[config.mk]
export PLATFORM = asap7
export DESIGN_NAME = comparator_selftest
export DESIGN_NICKNAME = d
export VERILOG_FILES = /design/src/rtl/comparator_selftest_pkg.sv /design/src/rtl/comparator_selftest_golden.sv /design/src/rtl/comparator_selftest.sv
export SDC_FILE = /design/constraint.sdc
export NUM_CORES = 1
export LEC_CHECK = 0
export ABC_CLOCK_PERIOD_IN_PS = 210
export BUFFER_PORTS_ARGS = -buffer_cell BUFx2_ASAP7_75t_R
export CAP_MARGIN = 20
export CORE_ASPECT_RATIO = 0.5
export CORE_MARGIN = 1.2
export CORE_UTILIZATION = 52
export CORNER = BC
export CTS_CLUSTER_DIAMETER = 50
export DETAILED_ROUTE_END_ITERATION = 8
export GPL_TIMING_DRIVEN = 0
export PLACE_DENSITY = 0.78
export REMOVE_ABC_BUFFERS = 1
export SETUP_SLACK_MARGIN = 5.0
export SLEW_MARGIN = 20
export SYNTH_ARGS = -nofsm -noshare
export SYNTH_HDL_FRONTEND = slang
export SYNTH_SLANG_ARGS = --single-unit
[constraint.sdc]
# times in ps, capacitances in fF
create_clock -name clk -period 210 [get_ports clk]
set_input_delay 21 -clock clk [delete_from_list [all_inputs] [get_ports clk]]
set_output_delay 21 -clock clk [all_outputs]
set_load 2 [all_outputs]
[src/rtl/comparator_selftest_pkg.sv]
// Shared definitions for the comparator self-test engine: FSM encoding and
// error-counter sizing. Optional build macro: COMPARATOR_SELFTEST_STOP_ON_FAIL_EN.
package comparator_selftest_pkg;

    typedef enum logic [1:0] {
        ST_IDLE   = 2'd0,
        ST_SETTLE = 2'd1,
        ST_CHECK  = 2'd2,
        ST_DONE   = 2'd3
    } state_t;

    localparam int                     ERR_COUNT_W   = 8;
    localparam logic [ERR_COUNT_W-1:0] ERR_COUNT_SAT = 8'd255;

    function automatic logic [ERR_COUNT_W-1:0] sat_inc(input logic [ERR_COUNT_W-1:0] v);
        return (v == ERR_COUNT_SAT) ? v : v + 1'b1;
    endfunction

endpackage

[src/rtl/comparator_selftest_golden.sv]
// Combinational reference magnitude comparator (unsigned) used as the
// golden model inside the self-test engine.
module cmp_golden #(
    parameter int WIDTH = 2
) (
    input  logic [WIDTH-1:0] i_a,
    input  logic [WIDTH-1:0] i_b,
    output logic             o_gt,
    output logic             o_lt,
    output logic             o_eq
);

    assign o_gt = (i_a > i_b);
    assign o_lt = (i_a < i_b);
    assign o_eq = (i_a == i_b);

endmodule

[src/rtl/comparator_selftest.sv]
// Hardware self-test engine: sweeps every {a,b} into an external comparator
// and checks its responses. `define COMPARATOR_SELFTEST_STOP_ON_FAIL_EN to end
// the sweep at the first mismatch with the failing vector left on a_out/b_out.
module comparator_selftest
    import comparator_selftest_pkg::*;
#(
    parameter int WIDTH         = 2,
    parameter int SETTLE_CYCLES = 4
) (
    input  logic                   clk,
    input  logic                   reset,
    input  logic                   start,
    output logic [WIDTH-1:0]       a_out,
    output logic [WIDTH-1:0]       b_out,
    input  logic                   a_gt_b,
    input  logic                   a_lt_b,
    input  logic                   a_eq_b,
    output logic                   busy,
    output logic                   done,
    output logic                   pass,
    output logic [ERR_COUNT_W-1:0] err_count,
    output logic                   fail_valid,
    output logic [WIDTH-1:0]       fail_a,
    output logic [WIDTH-1:0]       fail_b
);

    localparam int               VEC_W    = 2 * WIDTH;
    localparam int               CNT_W    = $clog2(SETTLE_CYCLES + 1);
    localparam logic [CNT_W-1:0] CNT_LAST = CNT_W'(SETTLE_CYCLES - 1);

    state_t                 r_state;
    logic [VEC_W-1:0]       r_vec;
    logic [CNT_W-1:0]       r_cnt;
    logic                   r_busy;
    logic                   r_done;
    logic                   r_pass;
    logic [ERR_COUNT_W-1:0] r_err;
    logic                   r_fail_valid;
    logic [WIDTH-1:0]       r_fail_a;
    logic [WIDTH-1:0]       r_fail_b;

    logic                   w_gt;
    logic                   w_lt;
    logic                   w_eq;
    logic                   w_mismatch;
    logic                   w_last;
    logic                   w_stop;
    logic [ERR_COUNT_W-1:0] w_err_next;

    cmp_golden #(.WIDTH(WIDTH)) u_golden (
        .i_a  (r_vec[VEC_W-1:WIDTH]),
        .i_b  (r_vec[WIDTH-1:0]),
        .o_gt (w_gt),
        .o_lt (w_lt),
        .o_eq (w_eq)
    );

    // Any differing response bit makes the whole vector one mismatch.
    assign w_mismatch = (a_gt_b != w_gt) | (a_lt_b != w_lt) | (a_eq_b != w_eq);
    assign w_err_next = w_mismatch ? sat_inc(r_err) : r_err;
    assign w_last     = &r_vec;
`ifdef COMPARATOR_SELFTEST_STOP_ON_FAIL_EN
    assign w_stop     = w_last | w_mismatch;
`else
    assign w_stop     = w_last;
`endif

    always_ff @(posedge clk) begin
        if (reset) begin
            r_state      <= ST_IDLE;
            r_vec        <= '0;
            r_cnt        <= '0;
            r_busy       <= 1'b0;
            r_done       <= 1'b0;
            r_pass       <= 1'b0;
            r_err        <= '0;
            r_fail_valid <= 1'b0;
            r_fail_a     <= '0;
            r_fail_b     <= '0;
        end else begin
            r_done <= 1'b0;
            case (r_state)
                ST_IDLE: begin
                    if (start) begin
                        r_err        <= '0;
                        r_pass       <= 1'b0;
                        r_fail_valid <= 1'b0;
                        r_fail_a     <= '0;
                        r_fail_b     <= '0;
                        r_vec        <= '0;
                        r_cnt        <= '0;
                        r_busy       <= 1'b1;
                        r_state      <= ST_SETTLE;
                    end
                end
                ST_SETTLE: begin
                    if (r_cnt == CNT_LAST) begin
                        r_state <= ST_CHECK;
                    end else begin
                        r_cnt <= r_cnt + 1'b1;
                    end
                end
                ST_CHECK: begin
                    r_err <= w_err_next;
                    if (w_mismatch && !r_fail_valid) begin
                        r_fail_valid <= 1'b1;
                        r_fail_a     <= r_vec[VEC_W-1:WIDTH];
                        r_fail_b     <= r_vec[WIDTH-1:0];
                    end
                    if (w_stop) begin
                        r_done  <= 1'b1;
                        r_busy  <= 1'b0;
                        r_pass  <= (w_err_next == '0);
                        r_state <= ST_DONE;
                    end else begin
                        r_vec   <= r_vec + 1'b1;
                        r_cnt   <= '0;
                        r_state <= ST_SETTLE;
                    end
                end
                ST_DONE: begin
                    r_state <= ST_IDLE;
                end
                default: begin
                    r_state <= ST_IDLE;
                end
            endcase
        end
    end

    assign a_out      = r_vec[VEC_W-1:WIDTH];
    assign b_out      = r_vec[WIDTH-1:0];
    assign busy       = r_busy;
    assign done       = r_done;
    assign pass       = r_pass;
    assign err_count  = r_err;
    assign fail_valid = r_fail_valid;
    assign fail_a     = r_fail_a;
    assign fail_b     = r_fail_b;

endmodule
# Word level (Yosys, flattened, before mapping)
# Index checks and enable logic that the tools add are counted.
# op_classes
addsub	3
shifts	0
n_reduce_logical	14
bitwise_logic	3
n_div	0
n_lt_le_gt_ge	2
mul	0
n_eq_ne	15
n_mux	29
# op_table
cell	count
8-bit 2-to-1 mux	3
8-bit one-hot mux with 2 select lines	1
2-bit 2-to-1 mux	6
2-bit inequality test, second input constant	6
3-bit 2-to-1 mux	3
3-bit one-hot mux with 3 select lines	1
3-bit AND reduction	3
8-bit by 1-bit adder with 8-bit output, second input constant	1
8-bit == test, second input constant	1
8-bit zero test	1
4-bit 2-to-1 mux	2
2-bit one-hot mux with 2 select lines	2
2-bit one-hot mux with 4 select lines	1
4-bit one-hot mux with 2 select lines	1
4-bit AND reduction	2
1-bit 2-to-1 mux	6
1-bit one-hot mux with 2 select lines	3
4-bit by 1-bit adder with 4-bit output, second input constant	1
2-bit == test, second input constant	2
2-bit AND reduction	2
3-bit by 1-bit adder with 3-bit output, second input constant	1
3-bit by 2-bit == test with 1-bit output, second input constant	1
1-bit inequality test	3
3-bit nonzero test	1
other kinds (11)	12
# word_totals
regBits	25
latch_bits	0
ram_bits	0
n_memories	0
mem_bits_ro	0
input_bits	6

# Depth between registers and ports, before layout
# Gate-level depths: netlist of the first run.
# logic_depth
word_depth	8
ltp_mapped	10

# By module
# Synthesis of the first run repeated with hierarchy kept, for this count alone.
# hier_totals
hier_cells	173
hier_area_um2	22.249
# modules_own_cells
module	cells_each	seq_area_each_um2	instances	area_each_um2
comparator_selftest	164	7.290	1	21.272
cmp_golden	9	0.000	1	0.977

# Worst setup path before layout of the first run
# Ideal clock, no wire load.
# synth_timing
path_kind	flip-flop to flip-flop
startpoint	register r_err[3] (netlist: err_count[3])
endpoint	register r_pass (netlist: pass)
stages_incl_launch_ff	8
t_arrival_ps	210.9
setup_slack_ps	-16.0
setup_time_ps	15.1
path_buffers	0
t_required_ps	194.9
path_cell_list	DFFHQNx1 -> OR5x1 -> OR4x2 -> NAND2x2 -> AOI211x1 -> XNOR2x1 -> AND5x1 -> OA21x2
# synth_between
elab_chain_len	6
# synth_rtl
element	line	source
start, declared	comparator_selftest.sv:37	logic [ERR_COUNT_W-1:0] r_err;
start signal, assigned	comparator_selftest.sv:104	r_err <= w_err_next;
8-bit by 1-bit adder with 8-bit output / 8-bit == test (equally long branches)	comparator_selftest_pkg.sv:16	return (v == ERR_COUNT_SAT) ? v : v + 1'b1;
8-bit 2-to-1 mux	comparator_selftest_pkg.sv:16	
8-bit 2-to-1 mux *	comparator_selftest.sv:60	assign w_err_next = w_mismatch ? sat_inc(r_err) : r_err;
8-bit zero test *	comparator_selftest.sv:113	r_pass <= (w_err_next == '0);
1-bit 2-to-1 mux *	comparator_selftest.sv:110	if (w_stop) begin
1-bit one-hot mux with 2 select lines *	comparator_selftest.sv:82	case (r_state)
end signal, assigned	comparator_selftest.sv:113	
end, declared	comparator_selftest.sv:36	logic r_pass;
# Every way passes the cells marked *; elsewhere a longest branch is shown, timed or not. The select of a mux whose other input is x is not followed.
# A chain may end at the register's enable or synchronous reset.

# Final worst setup path of the first run
# layout_timing
startpoint	register r_vec[0]
endpoint	register r_err[4] (netlist: err_count[4])
# layout_between
elab_chain_len	6
# layout_rtl
element	line	source
start, declared	comparator_selftest.sv:32	logic [VEC_W-1:0] r_vec;
start signal, assigned	comparator_selftest.sv:116	r_vec <= r_vec + 1'b1;
2-bit > comparator / 2-bit less-than comparator (equally long branches)	comparator_selftest_golden.sv:13, comparator_selftest_golden.sv:14	
1-bit inequality test	comparator_selftest.sv:59	assign w_mismatch = (a_gt_b != w_gt) | (a_lt_b != w_lt) | (a_eq_b != w_eq);
1-bit OR	comparator_selftest.sv:59	
1-bit OR *	comparator_selftest.sv:59	
8-bit 2-to-1 mux *	comparator_selftest.sv:60	
8-bit one-hot mux with 2 select lines *	comparator_selftest.sv:82	
# Every way passes the cells marked *; elsewhere a longest branch is shown, timed or not.

==> results.cfg, run 1 <==
[placed_design]
place_inst = 234
gp_congestion = 0.5564
place_hpwl_um = 328.7
port_buffers = 25
place_area_um2 = 24.64

[yosys]
ys_seq_area_frac = 0.3179
synthTopCellsByArea = DFFHQNx1, AOI211x1, NOR2x1
post-synth-top-count-cell = INVx1
synth.avg_cell_area_um2 = 0.1226
ys_seq_elements = 25
syn_area_um2 = 22.93
synth_top_area_frac = 0.3179
ys_top_cells_by_count = INVx1, DFFHQNx1, NOR2x1
async_flop_share = 0
netlist_instances = 187
yosysWarnings = 1
synthFlopType = DFFHQNx1
yosysTopAreaCell = DFFHQNx1
synth.distinct_cells = 40

[min_path]
hp-start = reset
whs_endpoint = err_count[0]$_SDFFE_PP0P_
hold_depth = 3
hold_path.class = input pin to register

[global_routing]
grt_pass1_wl_um = 779
grt_start_max_net_pins = 16
grt.total_usage = 0.07241
overflow = 0
first_global_vias = 1714

[floorplan]
ioPinCount = 26
die_w_um = 11.79
placementRows = 16
dieArea_um2 = 83.67
floorplan.initialDensity = 0.5683
chipHeight_um = 7.096
fp.coreArea_um2 = 40.36

[setup_path]
r2r_setup_slack_ps = -25
cp-end-kind = register
r2r-end = err_count[4]$_SDFFE_PP0P_
required_ps = 240
cp_max_fo = 5
cp_slowest_cell = DFFHQNx2
path_cells = XOR2x1 > OR3x1 > NOR2x1 > AO31x2 > AOI211x1 > BUFx3 > OA21x2 > NOR2x1 > OA21x2
crit_start = r_vec[0]$_SDFFE_PP0P_
rr_startpoint = r_vec[0]$_SDFFE_PP0P_
critPathArrivalTime_ps = 265
criticalPathCategory = register to register
critical_path.max_stage_delay_ps = 61
reg2reg_depth = 9
worstSetupStartpointType = register

[clocking]
cts_sinks = 25
numCtsBuffers = 3
cts_max_path_buffers = 2
path_clk_slew_ps = 36
cts_tree = done
clockRootBuffer = BUFx2
htreeDepth = 1
insertion_delay_ps = 40

[layout]
fin_area_um2 = 27.60
n_fill_cell = 225
antenna_cells = 0
drive_gt1_frac = 0.4714
nets = 234
layout-area-overhead-vs-synth_pct = 20.34
fin_cells = 259

[timing]
post-route-min-period_ps = 235.1
layout_setup_ws_ps = -25.09
tns_ps = -161.4
slew_violations = 0
min_period_over_period = 1.119
relSlewSlack = 0.8717
setup_viol = 13
finClkSkew_ps = 5.117
fmax_mhz = 4254
hold_viol = 0
rsz0062_at_grt = yes
tightest_slew_ps = 41.06

[drt]
wire_per_inst_um = 1.842
viasPerCell = 6.923
drc = 0
dr.pass1.iters = 2
drt_iter0_markers = 25
vias = 1793
ant_nets = 0
routed_wl_um = 477

[power]
powerDensity_nw_per_um2 = 13500
ir_drop_uv = 4478
leakagePower_nw = 18.75
total_power_w = 0.0003727

[status]
violations = setup timing
outcome = finished, violations left

[run]
cap_violations = 0
[stage by stage]
stage          setup slack [ps]    util  hold WS, ps
2_1_floorplan            -36.76       -        15.73
6_report                 -25.09  0.6839        11.62
5_1_grt                  -32.26  0.6839        11.46
4_1_cts                  -23.11  0.6770        10.85
3_3_place_gp             -48.58  0.6105        34.76
3_5_place_dp             -49.63  0.6105        35.00
[layout make-up]
| class | count | area, um^2 | area share |
|---|---|---|---|
| inverter | 31 | 1.443 | 0.05230 |
| clock buffer | 4 | 0.6561 | 0.02377 |
| timing repair buffer | 46 | 3.674 | 0.1331 |
| sequential | 25 | 7.392 | 0.2678 |
| tap | 32 | 0.9331 | 0.03381 |
| multi-input combinational | 121 | 13.50 | 0.4892 |
[cells by family after synthesis]
kind of cell,count (synthesis),synth area share
buf+inv,41,0.1081
compound gates,54,0.2842
flops,25,0.3179
xor+xnor,3,0.02225
simple gates,64,0.2676
[critical path: cells and delay by family, from the launching register on]
kind	cells	cell delay [ps]
DFF	1	61
AOI/OAI and AO/OA	4	82
xor gates and xnor gates	1	22
buffers and inverters	1	20
and+or+nand+nor	3	40
[timing repair]
action | 4_1_cts | 5_1_grt
pin swaps | 10 | 8
setup endpoints to repair | 19 | 17
gates resized for setup | 14 | 1
endpoints found under the hold margin | 1 | 0
gates cloned | 0 | 0
hold buffers | 3 | 0
setup buffers | 15 | 3
[layout by cell type, fill, tap and decap left out, types with 3 or more instances in the layout]
cell	n
BUFx2	31
INVx1	26
DFFHQNx1	18
BUFx3	17
NOR2x1	13
AO21x1	10
OA21x2	10
AND3x1	9
OR3x1	8
AOI211x1	7
DFFHQNx2	7
AOI21x1	6
OR2x2	5
AO21x2	5
AND2x2	5
OA211x2	5
INVx2	4
OAI21x1	4
NAND2x1	4
NAND2x2	3
OR4x1	3
OAI22x1	3
[flip-flops by register name, summed over array words and instances (netlist names)]
signal      flops
pass            1
err_count       8
busy            1
r_state         2
fail_valid      1
fail_b          2
r_cnt           3
r_vec           4
fail_a          2
done            1
[where the power goes]
group / internal (W) / leakage, nW / switching, W
sequential: 0.000181 / 4.43 / 0.00000289
combinational: 0.0000203 / 13.7 / 0.0000239
clock: 0.0000832 / 0.587 / 0.0000613
total: 0.000285 / 18.7 / 0.0000881
[routing by layer]
metal,GRT usage,wire length (um),share of wire,vias to the layer above
M6,0,0,0,0
M3,0.1365,222,0.47,109
M1,-,-,-,716
M7,0,0,0,-
M4,0.02271,50,0.10,23
M5,0.02766,20,0.042,0
M2,0.1663,183,0.38,945
[worst max path at each step]
stage	to	slack, ps
2_1_floorplan	pass$_SDFFE_PP0P_	-37
3_3_place_gp	pass$_SDFFE_PP0P_	-49
3_5_place_dp	pass$_SDFFE_PP0P_	-50
4_1_cts	err_count[4]$_SDFFE_PP0P_	-23
5_1_grt	err_count[4]$_SDFFE_PP0P_	-32
6_report	err_count[4]$_SDFFE_PP0P_	-25
Note: power is estimated with default switching activity, not from simulation.
==> run 2: changes to the inputs <==
--- a/config.mk
+++ b/config.mk
@@ -17,7 +17,6 @@
 export GPL_TIMING_DRIVEN = 0
 export PLACE_DENSITY = 0.78
 export REMOVE_ABC_BUFFERS = 1
-export SETUP_SLACK_MARGIN = 5.0
 export SLEW_MARGIN = 20
 export SYNTH_ARGS = -nofsm -noshare
 export SYNTH_HDL_FRONTEND = slang
==> results.cfg, run 2 (synthesized netlist as in run 1, its figures left out) <==
[timing]
slew_violations = 0
setup_viol = 14
tightest_slew_ps = 41.02
tns_ps = -144.3
finClkSkew_ps = 5.386
layout_setup_ws_ps = -22.99
fmax_mhz = 4292
rsz0062_at_grt = yes
relSlewSlack = 0.8718
hold_viol = 0
post-route-min-period_ps = 233.0
min_period_over_period = 1.109

[setup_path]
crit_buf_inv = 1
path_cells = XOR2x1 > OR3x1 > NOR2x1 > AO31x2 > AOI211x1 > BUFx3 > OA21x2 > NOR2x1 > OA21x2
worstSetupStartpointType = register
cp_slowest_cell = DFFHQNx2
cp_top_family = compound AO/OA/AOI/OAI gates
criticalPathCategory = register to register
cp_max_fo = 5
critical_path.max_stage_delay_ps = 61
required_ps = 240
critPathArrivalTime_ps = 263
cp-end-kind = register

[global_routing]
grt.total_usage = 0.07069
top_usage_layer = M2
grt_start_max_net_pins = 16
first_global_vias = 1692
overflow = 0
m3_usage = 0.1308
m4_usage = 0.02174
grt_pass1_wl_um = 764
use_m2 = 0.1667

[layout]
final_common_cell = BUFx2
fin_cells = 256
multi_input_area_um2 = 13.49
nets = 231
final_cell_mix = BUFx2, INVx1, DFFHQNx1, BUFx3, NOR2x1
antenna_cells = 0
seq_area_um2 = 7.392
final_util = 0.6770
n_fill_cell = 225
layout-area-overhead-vs-synth_pct = 19.14
drive_gt1_frac = 0.4598
largest_register_ffs = 8

[status]
violations = setup timing
outcome = finished, violations left

[floorplan]
ioPinCount = 26
floorplan.initialDensity = 0.5683
dieArea_um2 = 83.67
die_w_um = 11.79
placementRows = 16
chipHeight_um = 7.096
fp.coreArea_um2 = 40.36

[drt]
drc = 0
drt_iter0_markers = 20
ant_nets = 0
viasPerCell = 6.969
dr.pass1.iters = 4
wire_per_inst_um = 1.844
vias = 1784
routed_wl_um = 472

[clocking]
clockRootBuffer = BUFx2
path_clk_slew_ps = 36
insertion_delay_ps = 40
numCtsBuffers = 3
cts_tree = done
htreeDepth = 1
cts_sinks = 25
cts_max_path_buffers = 2

[placed_design]
place_hpwl_um = 328.7
port_buffers = 25
place_inst = 234
gp_congestion = 0.5564

[power]
powerDensity_nw_per_um2 = 13640
ir_drop_uv = 4478
leakagePower_nw = 18.28

[min_path]
hold_path.class = input pin to register

[run]
cap_violations = 0
run 2: cell types whose count changed in the layout (fill, tap and decap cells not counted):
cell    delta
BUFx3      -3
AO21x2     -1
AO21x1     +1
run 2: stage by stage:
step                cell area, um^2  setup slack, ps  power (W)  hold WS [ps]
floorplan                     21.88           -36.76  0.0002215         15.73
global placement              24.64           -48.58  0.0002291         34.76
detailed placement            24.64           -49.63  0.0002294         35.00
CTS                           26.91           -23.28  0.0003692         10.85
global route                  27.32           -30.70  0.0003797         11.46
finish                        27.32           -22.99  0.0003727         11.49
run 2: timing repair:
item	CTS	global route
setup buffers	14	1
resized for setup	9	6
hold buffers	3	0
hold endpoints to repair	1	0
pin swaps	8	4
endpoints found under the setup margin	17	17
run 2: area by class of cell:
type,count,area share
clock buffers,4,0.02401
repair buffers,43,0.1249
inverters,31,0.05283
multi-input cells,121,0.4936
well taps,32,0.03415
flip-flops and latches,25,0.2705
run 2: final timing paths:
check	from	to	slack [ps]	cells past startpoint
min	reset	err_count[0]$_SDFFE_PP0P_	11	3
max	r_vec[0]$_SDFFE_PP0P_	err_count[4]$_SDFFE_PP0P_	-23	9
min reg2reg	fail_valid$_SDFFE_PP0P_	fail_valid$_SDFFE_PP0P_	37	1
max reg2reg	r_vec[0]$_SDFFE_PP0P_	err_count[4]$_SDFFE_PP0P_	-23	9
run 2: metal layers:
layer / routed length, um / share of wire
M2: 187 / 0.40
M3: 214 / 0.45
M7: 0 / 0
M6: 0 / 0
M5: 19 / 0.040
M4: 51 / 0.11
run 2: worst min-delay path, cell delays in order:
cell,delay (ps)
BUFx2,10
BUFx2,21
AOI211x1,10
run 2: power by group:
group | switching (W) | leakage (nW) | internal (W)
clock network | 0.0000615 | 0.587 | 0.0000832
registers | 0.00000284 | 4.43 | 0.000181
logic | 0.0000237 | 13.3 | 0.0000203
total | 0.0000880 | 18.3 | 0.000285
==> run 3: changes to the inputs <==
--- a/config.mk
+++ b/config.mk
@@ -16,7 +16,6 @@
 export DETAILED_ROUTE_END_ITERATION = 8
 export GPL_TIMING_DRIVEN = 0
 export PLACE_DENSITY = 0.78
-export REMOVE_ABC_BUFFERS = 1
 export SLEW_MARGIN = 20
 export SYNTH_ARGS = -nofsm -noshare
 export SYNTH_HDL_FRONTEND = slang
==> results.cfg, run 3 (synthesized netlist as in run 1, its figures left out) <==
[yosys]
synth_nets = 193

[layout]
n_fill_cell = 225
nets = 241
largest_register_ffs = 8
final_common_cell = BUFx2
layout-area-overhead-vs-synth_pct = 22.76
antenna_cells = 0
final_util = 0.6976
final_cell_mix = BUFx2, INVx1, DFFHQNx1, BUFx3, NOR2x1
drive_gt1_frac = 0.4615

[drt]
dr.pass1.iters = 4
routed_wl_um = 460
drc = 0
wire_per_inst_um = 1.729
ant_nets = 0
drt_iter0_markers = 54
viasPerCell = 6.733
vias = 1791

[clocking]
htreeDepth = 1
path_clk_slew_ps = 37
cts_max_path_buffers = 2
ctsHoldBuffers = 0
clockRootBuffer = BUFx2
numCtsBuffers = 3
cts_tree = done
insertion_delay_ps = 40
cts_sinks = 25

[timing]
rsz0062_at_grt = yes
relSlewSlack = 0.8648
min_period_over_period = 1.074
layout_setup_ws_ps = -15.54
setup_viol = 12
tightest_slew_ps = 43.26
fmax_mhz = 4434
slew_violations = 0
finClkSkew_ps = 4.746
hold_viol = 0
post-route-min-period_ps = 225.5

[placed_design]
pre_cts_ws_ps = -25.68
port_buffers = 25
place_hpwl_um = 329.7
gp_congestion = 0.5701

[setup_path]
cpMostUsedCell = OA21x2
rr_startpoint = err_count[1]$_SDFFE_PP0P_
crit_cells = 8
critPathArrivalTime_ps = 260
r2r_setup_slack_ps = -16
r2r-end = err_count[4]$_SDFFE_PP0P_
reg2reg_depth = 8
criticalPathCategory = register to register
path_cells = OR5x1 > OR4x2 > NAND2x2 > AOI211x1 > BUFx3 > OA21x2 > NOR2x1 > OA21x2
crit_buf_inv = 1
cp-end-kind = register
cp_top_family = simple AND/OR/NAND/NOR gates
cp-endpoint = err_count[4]$_SDFFE_PP0P_
required_ps = 245
cp_slowest_cell = DFFHQNx1
worstSetupStartpointType = register
crit_start = err_count[1]$_SDFFE_PP0P_
cp_max_fo = 5
critical_path.max_stage_delay_ps = 56

[floorplan]
die_w_um = 11.79
placementRows = 16
dieArea_um2 = 83.67
fp.coreArea_um2 = 40.36
ioPinCount = 26
chipHeight_um = 7.096
floorplan.initialDensity = 0.5683

[min_path]
hold_path.class = input pin to register

[global_routing]
grt_start_max_net_pins = 17
grt.total_usage = 0.06900
overflow = 0
first_global_vias = 1665
grt_pass1_wl_um = 752

[power]
ir_drop_uv = 4530
powerDensity_nw_per_um2 = 11260
total_power_w = 0.0003170
leakagePower_nw = 20.30

[run]
cap_violations = 0

[status]
violations = setup timing
outcome = finished, violations left
[run 3: routing by layer]
metal  vias to the layer above  routed length (um)  share of wire  track usage
M1                         729                   -              -            -
M2                         945                 194           0.42       0.1605
M3                          97                 209           0.45       0.1315
M4                          20                  39          0.085      0.02464
M5                           0                  16          0.035      0.01895
M6                           0                   0              0            0
M7                           -                   0              0            0
[run 3: stage by stage]
| stage | TNS [ps] | std cells | instance area [um^2] | hold WS, ps |
|---|---|---|---|---|
| 6_report | -105.8 | 266 | 28.15 | 1.202 |
| 5_1_grt | -190.2 | 266 | 28.15 | 0.4701 |
| 4_1_cts | -82.51 | 265 | 27.98 | 1.246 |
| 3_5_place_dp | -163.0 | 244 | 25.73 | 35.07 |
| 3_3_place_gp | -149.7 | 244 | 25.73 | 34.77 |
| 2_1_floorplan | -47.69 | 187 | 22.98 | 30.40 |
[run 3: worst min-delay path by stage]
stage	cells past startpoint	to	from
after floorplan	2	done$_SDFF_PP0_	reset
after global placement	1	fail_valid$_SDFFE_PP0P_	fail_valid$_SDFFE_PP0P_
after detailed placement	1	fail_valid$_SDFFE_PP0P_	fail_valid$_SDFFE_PP0P_
after CTS	3	done$_SDFF_PP0_	reset
after global routing	3	done$_SDFF_PP0_	reset
final	3	done$_SDFF_PP0_	reset
[run 3: worst reg2reg max path, stage by stage (launching register included)]
cell and delay [ps]:
DFFHQNx1 56, OR5x1 40, OR4x2 35, NAND2x2 13, AOI211x1 17, BUFx3 21, OA21x2 17, NOR2x1 7
OA21x2 16
[run 3: area by class of cell]
| class | count | area, um^2 | share of cell area |
|---|---|---|---|
| Sequential cell | 25 | 7.305 | 0.2595 |
| Multi-Input combinational cell | 121 | 13.50 | 0.4795 |
| Clock buffer | 3 | 0.2187 | 0.007768 |
| Timing Repair Buffer | 43 | 3.514 | 0.1248 |
| Inverter | 31 | 1.458 | 0.05179 |
| Tap cell | 32 | 0.9331 | 0.03314 |
| Buffer | 10 | 1.108 | 0.03936 |
| Clock inverter | 1 | 0.1166 | 0.004143 |
[run 3: what timing repair did]
action,in CTS,in global routing
setup endpoints to repair,16,15
setup buffers,17,1
pin swaps,14,8
gates resized for setup,7,3
gates cloned,0,0
[run 3: power breakdown]
| group | leakage, nW | switching [W] | internal [W] |
|---|---|---|---|
| Sequential | 4.16 | 0.00000133 | 0.000181 |
| Clock | 0.228 | 0.0000648 | 0.0000249 |
| Combinational | 15.9 | 0.0000247 | 0.0000203 |
| Total | 20.3 | 0.0000909 | 0.000226 |
